## src/rtl/deadtime_if.sv

```systemverilog
// Command/config/gate-drive bundle for one half-bridge phase of deadtime_output_driver.
// Fault signals exist only when DEADTIME_DRIVER_FAULT_EN is defined.
interface deadtime_if;
  logic        enable;
  logic        cmd_in;
  logic [31:0] deadtime_in;
  logic [31:0] min_on_in;
  logic        load_cfg;
  logic        out_hi;
  logic        out_lo;
  logic        out_hi_n;
  logic        out_lo_n;
  logic        busy;
`ifdef DEADTIME_DRIVER_FAULT_EN
  logic        fault_in;
  logic        fault_clr;
  logic        fault_latched;
`endif

  modport slave (
`ifdef DEADTIME_DRIVER_FAULT_EN
    input  fault_in,
    input  fault_clr,
    output fault_latched,
`endif
    input  enable,
    input  cmd_in,
    input  deadtime_in,
    input  min_on_in,
    input  load_cfg,
    output out_hi,
    output out_lo,
    output out_hi_n,
    output out_lo_n,
    output busy
  );

  modport master (
`ifdef DEADTIME_DRIVER_FAULT_EN
    output fault_in,
    output fault_clr,
    input  fault_latched,
`endif
    output enable,
    output cmd_in,
    output deadtime_in,
    output min_on_in,
    output load_cfg,
    input  out_hi,
    input  out_lo,
    input  out_hi_n,
    input  out_lo_n,
    input  busy
  );
endinterface

```

## src/rtl/deadtime_output_driver.sv

```systemverilog
// Complementary gate driver with programmable dead time and minimum on-time.
// Optional fault latch enabled by defining DEADTIME_DRIVER_FAULT_EN.
module deadtime_output_driver #(
  parameter logic [31:0] DEFAULT_DEADTIME = 32'd100,
  parameter logic [31:0] DEFAULT_MIN_ON   = 32'd0
) (
  input logic       clk,
  input logic       reset,
  deadtime_if.slave bus
);

  typedef enum logic [1:0] {StOff, StDt, StHi, StLo} state_e;

  state_e      state_q, state_d;
  logic [31:0] cnt_q, cnt_d;
  logic [31:0] dt_q, mo_q;
  logic [31:0] dt_eff, mo_eff;
  logic        out_hi_q, out_lo_q, busy_q;
  logic        fault_block;

  assign dt_eff = (dt_q == 32'd0) ? 32'd1 : dt_q;
  assign mo_eff = (mo_q == 32'd0) ? 32'd1 : mo_q;

`ifdef DEADTIME_DRIVER_FAULT_EN
  logic fault_q, fault_d;

  // A new fault beats a simultaneous clear; the clearing cycle itself still holds OFF.
  always_comb begin
    fault_d = fault_q;
    if (bus.fault_in) begin
      fault_d = 1'b1;
    end else if (bus.fault_clr) begin
      fault_d = 1'b0;
    end
  end

  assign fault_block       = bus.fault_in | fault_q;
  assign bus.fault_latched = fault_q;

  always_ff @(posedge clk) begin
    if (reset) begin
      fault_q <= 1'b0;
    end else begin
      fault_q <= fault_d;
    end
  end
`else
  assign fault_block = 1'b0;
`endif

  always_comb begin
    state_d = state_q;
    cnt_d   = cnt_q;
    if (fault_block || !bus.enable) begin
      state_d = StOff;
      cnt_d   = 32'd0;
    end else begin
      unique case (state_q)
        StOff: begin
          state_d = StDt;
          cnt_d   = 32'd1;
        end
        StDt: begin
          if (cnt_q >= dt_eff) begin
            state_d = bus.cmd_in ? StHi : StLo;
            cnt_d   = 32'd1;
          end else begin
            cnt_d = cnt_q + 32'd1;
          end
        end
        StHi, StLo: begin
          // Command is only looked at once the minimum on-time has elapsed.
          if ((bus.cmd_in == (state_q == StLo)) && (cnt_q >= mo_eff)) begin
            state_d = StDt;
            cnt_d   = 32'd1;
          end else begin
            cnt_d = (cnt_q >= mo_eff) ? mo_eff : cnt_q + 32'd1;
          end
        end
        default: begin
          state_d = StOff;
          cnt_d   = 32'd0;
        end
      endcase
    end
  end

  always_ff @(posedge clk) begin
    if (reset) begin
      state_q  <= StOff;
      cnt_q    <= 32'd0;
      dt_q     <= DEFAULT_DEADTIME;
      mo_q     <= DEFAULT_MIN_ON;
      out_hi_q <= 1'b0;
      out_lo_q <= 1'b0;
      busy_q   <= 1'b0;
    end else begin
      state_q  <= state_d;
      cnt_q    <= cnt_d;
      out_hi_q <= (state_d == StHi);
      out_lo_q <= (state_d == StLo);
      busy_q   <= (state_d == StDt);
      if (bus.load_cfg) begin
        dt_q <= bus.deadtime_in;
        mo_q <= bus.min_on_in;
      end
    end
  end

  assign bus.out_hi   = out_hi_q;
  assign bus.out_lo   = out_lo_q;
  assign bus.out_hi_n = ~out_hi_q;
  assign bus.out_lo_n = ~out_lo_q;
  assign bus.busy     = busy_q;

endmodule

```

## src/flat_wrapper.sv

```systemverilog
// flat-port wrapper written by rule: the top's interface ports become plain ports
module deadtime_output_driver_flat 
#(
  parameter logic [31:0] DEFAULT_DEADTIME = 32'd100,
  parameter logic [31:0] DEFAULT_MIN_ON   = 32'd0
)
  (clk, reset, bus_enable, bus_cmd_in, bus_deadtime_in, bus_min_on_in, bus_load_cfg, bus_out_hi, bus_out_lo, bus_out_hi_n, bus_out_lo_n, bus_busy);
  deadtime_if bus_i ();
  input logic clk;
  input logic reset;
  input wire logic [$bits(bus_i.enable)-1:0] bus_enable;
  input wire logic [$bits(bus_i.cmd_in)-1:0] bus_cmd_in;
  input wire logic [$bits(bus_i.deadtime_in)-1:0] bus_deadtime_in;
  input wire logic [$bits(bus_i.min_on_in)-1:0] bus_min_on_in;
  input wire logic [$bits(bus_i.load_cfg)-1:0] bus_load_cfg;
  output wire logic [$bits(bus_i.out_hi)-1:0] bus_out_hi;
  output wire logic [$bits(bus_i.out_lo)-1:0] bus_out_lo;
  output wire logic [$bits(bus_i.out_hi_n)-1:0] bus_out_hi_n;
  output wire logic [$bits(bus_i.out_lo_n)-1:0] bus_out_lo_n;
  output wire logic [$bits(bus_i.busy)-1:0] bus_busy;
  assign bus_i.enable = bus_enable;
  assign bus_i.cmd_in = bus_cmd_in;
  assign bus_i.deadtime_in = bus_deadtime_in;
  assign bus_i.min_on_in = bus_min_on_in;
  assign bus_i.load_cfg = bus_load_cfg;
  assign bus_out_hi = bus_i.out_hi;
  assign bus_out_lo = bus_i.out_lo;
  assign bus_out_hi_n = bus_i.out_hi_n;
  assign bus_out_lo_n = bus_i.out_lo_n;
  assign bus_busy = bus_i.busy;
  deadtime_output_driver #(.DEFAULT_DEADTIME(DEFAULT_DEADTIME), .DEFAULT_MIN_ON(DEFAULT_MIN_ON)) u_core (.clk(clk), .reset(reset), .bus(bus_i));
endmodule
```

## config.mk

```make
export PLATFORM = asap7
export DESIGN_NAME = deadtime_output_driver_flat
export DESIGN_NICKNAME = d
export VERILOG_FILES = /design/src/rtl/deadtime_if.sv /design/src/rtl/deadtime_output_driver.sv /design/src/flat_wrapper.sv
export SDC_FILE = /design/constraint.sdc
export NUM_CORES = 1
export LEC_CHECK = 0
export BUFFER_PORTS_ARGS = -buffer_cell BUFx2_ASAP7_75t_R
export CAP_MARGIN = 20
export CORE_ASPECT_RATIO = 1.25
export CORE_MARGIN = 1
export CORE_UTILIZATION = 54
export CORNER = TC
export DETAILED_ROUTE_END_ITERATION = 16
export PLACE_DENSITY = 0.78
export SLEW_MARGIN = 40
export SYNTH_ARGS = -nofsm -noshare
export SYNTH_HDL_FRONTEND = slang
export SYNTH_SLANG_ARGS = --single-unit
```

## constraint.sdc

```tcl
# times in ps, capacitances in fF
create_clock -name clk -period 480 [get_ports clk]
set_input_delay 48 -clock clk [delete_from_list [all_inputs] [get_ports clk]]
set_output_delay 48 -clock clk [all_outputs]
set_load 3 [all_outputs]
```

# == Word level (Yosys, flattened, before mapping) ==
# Index checks and enable logic that the tools add are counted.
# word_totals
ff_bits,101
inputBits,69
output_inout_bits,5
wordCells,37
# op_classes
addsub,1
n_lt_le_gt_ge,2
n_eq_ne,7
n_mux,11
bitwise_logic,3
reduce_logical,6
# ops
operator,n
$mux 32,5
$pmux 32 s3,1
$ge 32x32->1,2
$logic_not 32->1,2
$add 32x1->32 const B,1
$eq 2x2->1 const B,4
$mux 2,3
$pmux 2 s3,1
$eq 2x1->1 const B,2
$reduce_or 2->1,2
$not 1->1,3
$logic_not 2->1,1
$eq 1x1->1,1
$logic_and 1x1->1,1
$mux 1,1

# == Logic depth before layout (Yosys ltp) ==
# Gate-level depths: netlist of the first run.
# depth
ltp_word,8
mapped_depth,11
ltp_nobuf,9

# == Worst setup path before layout of the first run ==
# OpenSTA, ideal clock, no wires.
# synth_path
kind,register to register
start,reg u_core.cnt_q[1]
end,reg u_core.cnt_q[31]
setup_time_ps,17.4
arrival_ps,448.6
required_time_ps,462.6
setup_slack_ps,13.9
path_stages_with_launch,12
n_path_buf,2
synth_period_minus_slack_ps,466.1
cell_sequence,DFFHQNx1 -> BUFx4f -> OR4x2 -> OR4x1 -> OR3x1 -> OR5x1 -> BUFx3 -> OR5x1 -> OR3x1 -> XNOR2x1 -> OA21x2 -> OA21x2
# synth_via
elab_chain_cells,4
elab_cells_between_ends,8
classes_between,add/sub: 1; order compare: 2; mux: 4; reduce/logical: 1
# synth_lines
element,line,text
from (decl),deadtime_output_driver.sv:15,"logic [31:0] cnt_q, cnt_d;"
from (signal assigned),deadtime_output_driver.sv:99,cnt_q <= cnt_d;
$add 32x1->32 or $ge 32x32->1 (tied branches),"deadtime_output_driver.sv:68, deadtime_output_driver.sv:77, deadtime_output_driver.sv:73",
$mux 32 or $logic_and 1x1->1 (tied branches),"deadtime_output_driver.sv:77, deadtime_output_driver.sv:73",
$mux 32,deadtime_output_driver.sv:73,if ((bus.cmd_in == (state_q == StLo)) && (cnt_q >= mo_eff)) begin
$pmux 32 s3 *,deadtime_output_driver.sv:58,unique case (state_q)
# Every way passes the cells marked *; elsewhere a longest branch is shown, timed or not.
# A chain may end at the register's enable or synchronous reset.

# == Worst setup path in the final report of the first run ==
# layout_path
start,reg u_core.cnt_q[7]
end,reg u_core.cnt_q[31]
# Same word-level chain as after synthesis.

==> results.md, run 1 <==
- Outcome: finished, final reports clean
- Count leader, synth: DFFHQNx1
- Crit-path cells: OR4x1 > OR4x1 > OR3x1 > OR5x1 > OR5x1 > OR3x1 > XNOR2x1 > OA21x2 > OA21x2
- Deepest level of the CTS H-tree: 3
- DR vias/cell: approximately 7.8
- Power density over the cells: approximately 5100 nW/um^2
- WL final: roughly 1900 um
- Max Slew Vio Count: 0
- YS warnings: 1
- CTS resizes: 0
- Setup violations, final: 0
- Ant. Diodes: 0
- CP endpoint kind: flip-flop
- Dpl hpwl: ~1500 um
- Ys async rst share: 0
- Starting Density: 0.555
- Clk Latency, worst-skew pair: 68 ps
- Storage cell area: about 30 sq um
- Seq/Total Area, Yosys: 0.332
- Core area: 160 sq um
- Largest net degree at the start of global routing: between 60 and 70
- Fin Setup TNS: 0 ps
- Global route overflow: 0
- IO buf count: 73
- Reg clk slew, reported paths: 29 ps
- Psw: between 100 and 150 uW
- Via count: 6705
- RSZ-0062 raised after global routing: false
- DR DRC count: 0
- Top post-synthesis cells by count: DFFHQNx1 (101), NAND2x1 (90), OA211x2 (89)
- Layout area overhead: 11.5%
- Total power: just over 500 uW
- Max Freq: between 2 and 2.5 GHz
- Sw Share: 0.264
- Area after DPL: between 90 and 100 sq um
- CP startpoint kind: flip-flop
- Post-Syn Area per Cell: between 0.1 and 0.15 sq um
- GP Congestion: a little under 0.6
- Seq pwr share: 0.543
- Slew headroom: 0.488
- Gate Count Post-Synth: between 600 and 700
- Die X-Extent: ~13 um
- Die area: between 200 and 250 sq um
- Min cycle time layout: between 400 and 500 ps
- WP data arrival: slightly above 500 ps
- Final worst path period share: 0.952
- Max Fanout on Critical Path: 5
- #FFs+latches synth: between 100 and 150
- Mapped Area: 88.8 sq um
- Clk_skew: 4.74 ps
- Static Leak: just under 0.09 uW
- Post-DRT Antenna Nets: 0
- First-pass GRT wire length: approximately 3000 um
- Synth top area cells: DFFHQNx1 (33%), OA211x2 (12%), NAND2x1 (8.9%), XNOR2x2 (6.5%), OA21x2 (4.1%)
- Crit-path max cell delay: roughly 70 ps
- Filler cells: 862
- Worst Hold Class: in -> reg
- CP bufs+invs: 0
- Least-Margin Pin Slew: 164 ps
- Multi-input logic area: around 54 sq um
- Total CTS buffers: 9
- Final Hold Viols: 0
- Final net count: a little over 800
- Worst reg-to-reg path cell count: 9
- Crit path max-delay family: simple AND/OR/NAND/NOR gates
- Finished Cell Area: about 100 sq um
- Top FF cell, synth: DFFHQNx1
- Root Driver: BUFx4
- Slowest cell on the critical path: DFFHQNx1
- Post-CTS setup buffer count: 0
- Req. time, crit path: ~540 ps
- DR WL/cell: between 2 and 2.5 um
- Yosys cell types: 37
- Vias in the first global route: approximately 6200
- Cell Rows: between 50 and 60
- Layout cell share with drive strength beyond 1: 0.447
- CTS tree: built
- Hold-fix buffer count after cts: 1
- Clock sinks: between 100 and 150
- Internal Power: 373 uW
- Ports: 74
- Clk pwr share: 0.301
- Max cap viols: 0
- Synth area leader: DFFHQNx1
- Post-synth top area share: 0.332
- Syn_nets: 750
- Die height: 16.3 um
- Logic pwr share: 0.156
- Crit Path Class: reg -> reg
- GRT Util Overall: 0.106
- 1st-iter DRT viols: approximately 220
- CP Depth: 9
- Hold Path Stages: 3
- First drt pass iteration count: 4
- CTS max path bufs: 2
- Peak VDD IR: 1.72 mV
logic make-up after synthesis:
family / Yosys count / synth area share
AO/OA/AOI/OAI: 216 / 0.295
AND/OR/NAND/NOR: 211 / 0.217
buffers and inverters: 101 / 0.0640
flip-flops: 101 / 0.332
XOR/XNOR: 45 / 0.0815
adder cells (fa/ha/maj): 7 / 0.0103
worst paths after layout:
| path | startpoint | endpoint | slack [ps] |
|---|---|---|---|
| max reg2reg | u_core.cnt_q[7] | u_core.cnt_q[31] | 23 |
| max | u_core.cnt_q[7] | u_core.cnt_q[31] | 23 |
| min | bus_enable | u_core.bus.out_hi | 4 |
| min reg2reg | u_core.mo_q[24] | u_core.cnt_q[24] | 74 |
cells in the final DEF (no fill, tap or decap), types with 3 or more instances in the layout:
| cell type | n |
|---|---|
| OA22x2 | 5 |
| BUFx6f | 3 |
| BUFx4 | 9 |
| AND4x1 | 24 |
| AO32x1 | 11 |
| OR3x1 | 14 |
| OA211x2 | 89 |
| AOI221x1 | 5 |
| OR5x1 | 3 |
| AND2x2 | 16 |
| OR4x1 | 10 |
| BUFx4f | 3 |
| AOI22x1 | 10 |
| AO22x1 | 15 |
| NOR2x1 | 26 |
| AND3x1 | 11 |
| AO222x2 | 5 |
| OA21x2 | 36 |
| BUFx2 | 75 |
| XOR2x2 | 8 |
| AO221x1 | 5 |
| BUFx3 | 28 |
| MAJx2 | 7 |
| INVx1 | 59 |
| NAND2x1 | 90 |
| OR2x2 | 12 |
| AO21x1 | 15 |
| DFFHQNx1 | 101 |
| XNOR2x2 | 36 |
| OAI21x1 | 12 |
power groups by stage:
stage / combinational (uW) / sequential (uW) / clock, uW
floorplan: 61.3 / 283 / 0
global placement: 77.4 / 286 / 0
detailed placement: 78.5 / 286 / 0
CTS: 78.9 / 276 / 154
global route: 82.7 / 277 / 161
finish: 79.2 / 276 / 152
worst reg2reg max path: stages, from the launching register on:
cell,delay [ps]
DFFHQNx1,71
OR4x1,53
OR4x1,50
OR3x1,46
OR5x1,56
OR5x1,64
OR3x1,42
XNOR2x1,18
OA21x2,25
OA21x2,21
flip-flops by register name, indices dropped and copies added (netlist names):
name               count
u_core.bus.out_lo      1
u_core.state_q         2
u_core.dt_q           32
u_core.cnt_q          32
u_core.bus.busy        1
u_core.mo_q           32
u_core.bus.out_hi      1
final cells by class:
| class | count | area share |
|---|---|---|
| timing repair buffer | 105 | 0.0837 |
| clock inverter | 1 | 0.00118 |
| inverter | 60 | 0.0268 |
| tap | 104 | 0.0306 |
| clock buffer | 14 | 0.0180 |
| multi-input combinational | 479 | 0.542 |
| sequential | 101 | 0.298 |
layer usage:
layer	GRT usage	routed length [um]	vias to the layer above
M7	0	0	-
M4	0.0226	146	61
M5	0.0373	73	0
M6	0	0	0
M3	0.229	989	382
M1	-	-	2614
M2	0.223	655	3648
per-stage QoR:
stage	std cells	worst slack, ps	util	hold WS [ps]
5_1_grt	864	14.5	0.619	1.16
3_3_place_gp	848	34.9	0.606	73.1
4_1_cts	864	28.5	0.619	2.41
3_5_place_dp	848	31.2	0.606	72.7
6_report	864	22.8	0.619	4.20
2_1_floorplan	681	13.9	-	53.7
No activity file was read; power rests on OpenSTA's default activity.
==> inputs of run 2 (changes only) <==
BUFFER_PORTS_ARGS = default   (was -buffer_cell BUFx2_ASAP7_75t_R)
CORE_UTILIZATION = 58   (was 54)
DONT_BUFFER_PORTS = 1   (was default)
==> results.md, run 2 (synthesis gave the netlist of run 1 again) <==
- Root Driver: BUFx4
- Commonest non-fill, non-tap cells in the layout: DFFHQNx1 (101), NAND2x1 (90), OA211x2 (89)
- Die height: 15.8 um (-3.1%)
- Setup violations, final: 0 (unchanged)
- Max Slew Vio Count: 0 (unchanged)
- CP bufs+invs: 0 (unchanged)
- Vias in the first global route: 6306 (+0.91%)
- Via count: 6806 (+1.5%)
- Commonest non-fill, non-tap cell in the layout: DFFHQNx1
- Worst Hold Class: in -> reg
- CTS max path bufs: 2 (unchanged)
- DR WL/cell: 2.20 um (+1.8%)
- GRT Util Overall: 0.111 (+0.00472)
- Starting Density: 0.597 (+0.0420)
- Static Leak: 0.0869 uW (-2.7%)
- RSZ-0062 raised after global routing: false
- Slowest cell on the critical path: DFFHQNx1
- Layout cell share with drive strength beyond 1: 0.435 (-0.0119)
- Clk_skew: 5.45 ps (+0.710 ps)
- First drt pass iteration count: 4 (unchanged)
- Area after DPL: 90.6 sq um (-6.6%)
- Outcome: finished, final reports clean
- Req. time, crit path: 535 ps (about the same)
- Largest net degree at the start of global routing: 65 (+3.2%)
- Clock sinks: 101 (unchanged)
- Max cap viols: 0 (unchanged)
- Ant. Diodes: 0 (unchanged)
- Filler cells: 723 (-16%)
- Least-Margin Pin Slew: 185 ps (+21.0 ps)
- WL final: 1850 um (-0.59%)
- Finished Cell Area: 97.3 sq um (-1.7%)
- DR vias/cell: 8.06 (+3.9%)
- Dpl hpwl: 1400 um (-3.7%)
- Peak VDD IR: 3.08 mV (+79%)
- 1st-iter DRT viols: 196 (-8.8%)
- Min cycle time layout: 459 ps (+2.11 ps)
- Reg clk slew, reported paths: 30 ps (about the same)
- Cell Rows: 50 (-3.8%)
- Crit Path Class: reg -> reg
- Final Hold Viols: 0 (unchanged)
- CTS tree: built
- Clk Latency, worst-skew pair: 68 ps (about the same)
- Crit-path max cell delay: 70 ps (about the same)
- Deepest level of the CTS H-tree: 3 (unchanged)
- Fin util: 0.654 (+0.0357)
- Max Fanout on Critical Path: 5 (unchanged)
- Core area: 149 sq um (-7.0%)
- Max Freq: 2.18 GHz (-0.46%)
- Slew headroom: 0.422 (-0.0657)
- Die area: 207 sq um (-6.0%)
- Fin Setup TNS: 0 ps (unchanged)
- CTS resizes: 0 (unchanged)
- Layout area overhead: 9.61%
- Post-DRT Antenna Nets: 0 (unchanged)
- CP endpoint kind: flip-flop
- Post-CTS setup buffer count: 0 (unchanged)
- Final net count: 808 (-2.1%)
- Largest regs: u_core.cnt_q (32), u_core.dt_q (32), u_core.mo_q (32)
- Crit-path cells: OR4x1 > OR4x1 > OR3x1 > OR5x1 > OR5x1 > OR3x1 > XNOR2x1 > OA21x2 > OA21x2
- GP Congestion: 0.593 (+0.70%)
- Die X-Extent: 13.1 um (-3.0%)
- First-pass GRT wire length: 2970 um (-1.1%)
- WP data arrival: 515 ps (about the same)
- DR DRC count: 0 (unchanged)
- Crit path max-delay family: simple AND/OR/NAND/NOR gates
- Total CTS buffers: 9 (unchanged)
- Ports: 74 (unchanged)
- Final worst path period share: 0.957 (+0.00439)
- CP startpoint kind: flip-flop
- Global route overflow: 0 (unchanged)
- Power density over the cells: 5160 nW/um^2 (+0.68%)
- IO buf count: 0 (-100%)
## run 2: routing by layer
metal | track usage | wire length, um | vias up
M7 | 0 | 0 | -
M6 | 0 | 0 | 0
M5 | 0.0378 | 65 | 0
M4 | 0.0193 | 139 | 58
M3 | 0.240 | 983 | 381
M2 | 0.236 | 665 | 3786
M1 | - | - | 2581
## run 2: timing repair
action / in CTS / in global routing
endpoints found under the hold margin: 67 / 2
hold buffers: 65 / 2
endpoints found under the setup margin: 0 / 0
## run 2: through the flow
| step | power, uW | instances | setup slack, ps | hold slack [ps] |
|---|---|---|---|---|
| finish | 502 | 844 | 20.7 | 3.28 |
| global route | 514 | 844 | 16.6 | 1.38 |
| CTS | 501 | 842 | 26.6 | 0.932 |
| detailed placement | 352 | 761 | 27.8 | 54.3 |
| global placement | 350 | 761 | 34.4 | 54.1 |
| floorplan | 344 | 681 | 13.9 | 53.7 |
## run 2: path summary, 6_finish.rpt
kind	slack, ps	cells past startpoint	endpoint	startpoint
setup / recovery	21	9	u_core.cnt_q[31]	u_core.cnt_q[7]
hold / removal	3	3	u_core.bus.out_hi	bus_enable
setup reg to reg	21	9	u_core.cnt_q[31]	u_core.cnt_q[7]
hold reg to reg	73	1	u_core.cnt_q[24]	u_core.mo_q[24]
## run 2: final cells by class
type	count	area, sq um	area share
Multi-Input combinational cell	479	53.6	0.551
Sequential cell	101	29.5	0.303
Timing Repair Buffer	88	6.78	0.0697
Tap cell	100	2.92	0.0300
Inverter	60	2.65	0.0273
Clock buffer	15	1.75	0.0180
Clock inverter	1	0.117	0.00120
## run 2: tightest hold or removal path, delay by kind of cell
kind / cells / cell delay [ps]
AND/OR/NAND/NOR: 1 / 13
buffers and inverters: 1 / 16
AO/OA/AOI/OAI: 1 / 9
## run 2: report_power, final
group | internal, uW | switching, uW
sequential | 258 | 18.9
clock | 67.6 | 82.7
combinational | 43.1 | 31.7
==> inputs of run 3 (changes only) <==
CORE_UTILIZATION = 50   (was 58)
PLACE_DENSITY = 0.69   (was 0.78)
SKIP_LAST_GASP = 1   (was default)
==> results.md, run 3 (synthesis gave the netlist of run 1 again) <==
- IO buf count: 0 (unchanged)
- Final Hold Viols: 0 (unchanged)
- First drt pass iteration count: 4 (unchanged)
- Commonest non-fill, non-tap cells in the layout: DFFHQNx1 (101), NAND2x1 (90), OA211x2 (89)
- Hold Path Stages: 3 (unchanged)
- Static Leak: 0.0875 uW (+0.68%)
- 1st-iter DRT viols: 176 (-10%)
- First-pass GRT wire length: 3060 um (+3.1%)
- Final net count: 813 (+0.62%)
- CTS tree: built
- DR WL/cell: 2.27 um (+3.2%)
- RR Endpoint: u_core.cnt_q[31]
- Worst reg-to-reg path cell count: 9 (unchanged)
- Hold Path Origin: bus_enable
- WL final: 1940 um (+4.8%)
- Worst reg2reg path startpoint: u_core.cnt_q[7]
- RSZ-0062 raised after global routing: false
- Reg clk slew, reported paths: 31 ps (about the same)
- CP startpoint kind: flip-flop
- Filler cells: 894 (+24%)
- Core area: 173 sq um (+16%)
- Die area: 235 sq um (+14%)
- Post-DRT Antenna Nets: 0 (unchanged)
- Setup violations, final: 0 (unchanged)
- Setup WS pre-CTS: 41.8 ps (+14.0 ps)
- Req. time, crit path: 536 ps (about the same)
- Root Driver: BUFx4
- R2R Setup Slk: 35 ps (+14 ps)
- Commonest non-fill, non-tap cell in the layout: DFFHQNx1
- Starting Density: 0.513 (-0.0844)
- Die height: 16.9 um (+6.7%)
- Worst setup margin: 35.2 ps (+14.5 ps)
- Total CTS buffers: 9 (unchanged)
- Max Freq: 2.25 GHz (+3.3%)
- Least-Margin Pin Slew: 172 ps (-12.7 ps)
- Peak VDD IR: 1.39 mV (-55%)
- Die X-Extent: 13.9 um (+6.5%)
- Ports: 74 (unchanged)
- Largest regs: u_core.cnt_q (32), u_core.dt_q (32), u_core.mo_q (32)
- Deepest level of the CTS H-tree: 3 (unchanged)
- Final worst path period share: 0.927 (-0.0302)
- Ant. Diodes: 0 (unchanged)
- GRT Util Overall: 0.101 (-0.00938)
- DR DRC count: 0 (unchanged)
- GP Congestion: 0.618 (+4.3%)
- Global route overflow: 0 (unchanged)
- Clk_skew: 5.68 ps (+0.227 ps)
- Crit Path Class: reg -> reg
- Hold EP: u_core.bus.out_hi
- CTS max path bufs: 2 (unchanged)
- Max cap viols: 0 (unchanged)
- Clk Latency, worst-skew pair: 68 ps (about the same)
- Outcome: finished, final reports clean
- Power density over the cells: 5100 nW/um^2 (-1.3%)
- Largest net degree at the start of global routing: 63 (-3.1%)
- Vias in the first global route: 6305 (-0.016%)
- Max Slew Vio Count: 0 (unchanged)
- WP data arrival: 501 ps (-14 ps)
- Dpl hpwl: 1480 um (+5.8%)
- DR vias/cell: 7.84 (-2.8%)
- Via count: 6715 (-1.3%)
- Slew headroom: 0.462 (+0.0397)
- Worst Hold Class: in -> reg
- Max Fanout on Critical Path: 5 (unchanged)
- Layout area overhead: 10.3%
- CP endpoint kind: flip-flop
- Fin Setup TNS: 0 ps (unchanged)
- Min cycle time layout: 445 ps (-14.5 ps)
- Clock sinks: 101 (unchanged)
- Fin util: 0.565 (-0.0888)
- Cell Rows: 54 (+8.0%)
- Layout cell share with drive strength beyond 1: 0.439 (+0.00377)
-- run 3: cell types whose count changed in the layout (fill, tap and decap cells not counted) --
cell	change
BUFx10	-1
BUFx2	-2
BUFx3	+4
BUFx4f	+2
BUFx6f	+1
INVx3	+2
INVx6	-1
-- run 3: area by class of cell --
| class | instances | area (sq um) | area share |
|---|---|---|---|
| clock buffers | 14 | 1.63 | 0.0167 |
| clock inverters | 2 | 0.146 | 0.00149 |
| inverters | 60 | 2.65 | 0.0271 |
| multi-input cells | 479 | 53.6 | 0.548 |
| flip-flops and latches | 101 | 29.5 | 0.301 |
| well taps | 108 | 3.15 | 0.0322 |
| repair buffers | 93 | 7.28 | 0.0743 |
-- run 3: worst max path at each step --
stage | to | slack [ps] | from | cells after the start
detailed placement | u_core.cnt_q[31] | 42 | u_core.cnt_q[7] | 9
global route | u_core.cnt_q[31] | 29 | u_core.cnt_q[2] | 9
CTS | u_core.cnt_q[31] | 39 | u_core.cnt_q[6] | 9
global placement | u_core.cnt_q[31] | 44 | u_core.cnt_q[7] | 9
finish | u_core.cnt_q[31] | 35 | u_core.cnt_q[7] | 9
floorplan | u_core.cnt_q[31] | 14 | u_core.cnt_q[1] | 11
-- run 3: what timing repair did --
item	CTS	global route
hold endpoints to repair	68	2
hold buffers	65	2
resized for setup	0	0
setup buffers	0	0
-- run 3: where the power goes --
group	internal, uW	switching [uW]
clock network	62.6	82.9
registers	258	18.0
logic	44.2	33.3
total	365	134
-- run 3: per-layer routing --
layer	wire length (um)	track usage
M7	0	0
M3	1030	0.224
M6	0	0
M4	128	0.0189
M2	713	0.210
M5	69	0.0347
-- run 3: worst max-delay path, stage by stage (launching register included) --
cell      delay (ps)
DFFHQNx1          70
OR4x1             53
OR4x1             50
OR3x1             46
OR5x1             56
OR5x1             54
OR3x1             38
XNOR2x1           18
OA21x2            25
OA21x2            21
-- run 3: stage by stage --
stage	instances	power, uW	cell area, sq um	hold slack, ps
after global routing	857	512	97.9	0.878
final	857	499	97.9	1.81
after floorplan	681	344	88.8	53.7
after global placement	774	353	91.3	54.2
after CTS	855	500	97.8	0.235
after detailed placement	774	354	91.3	54.5
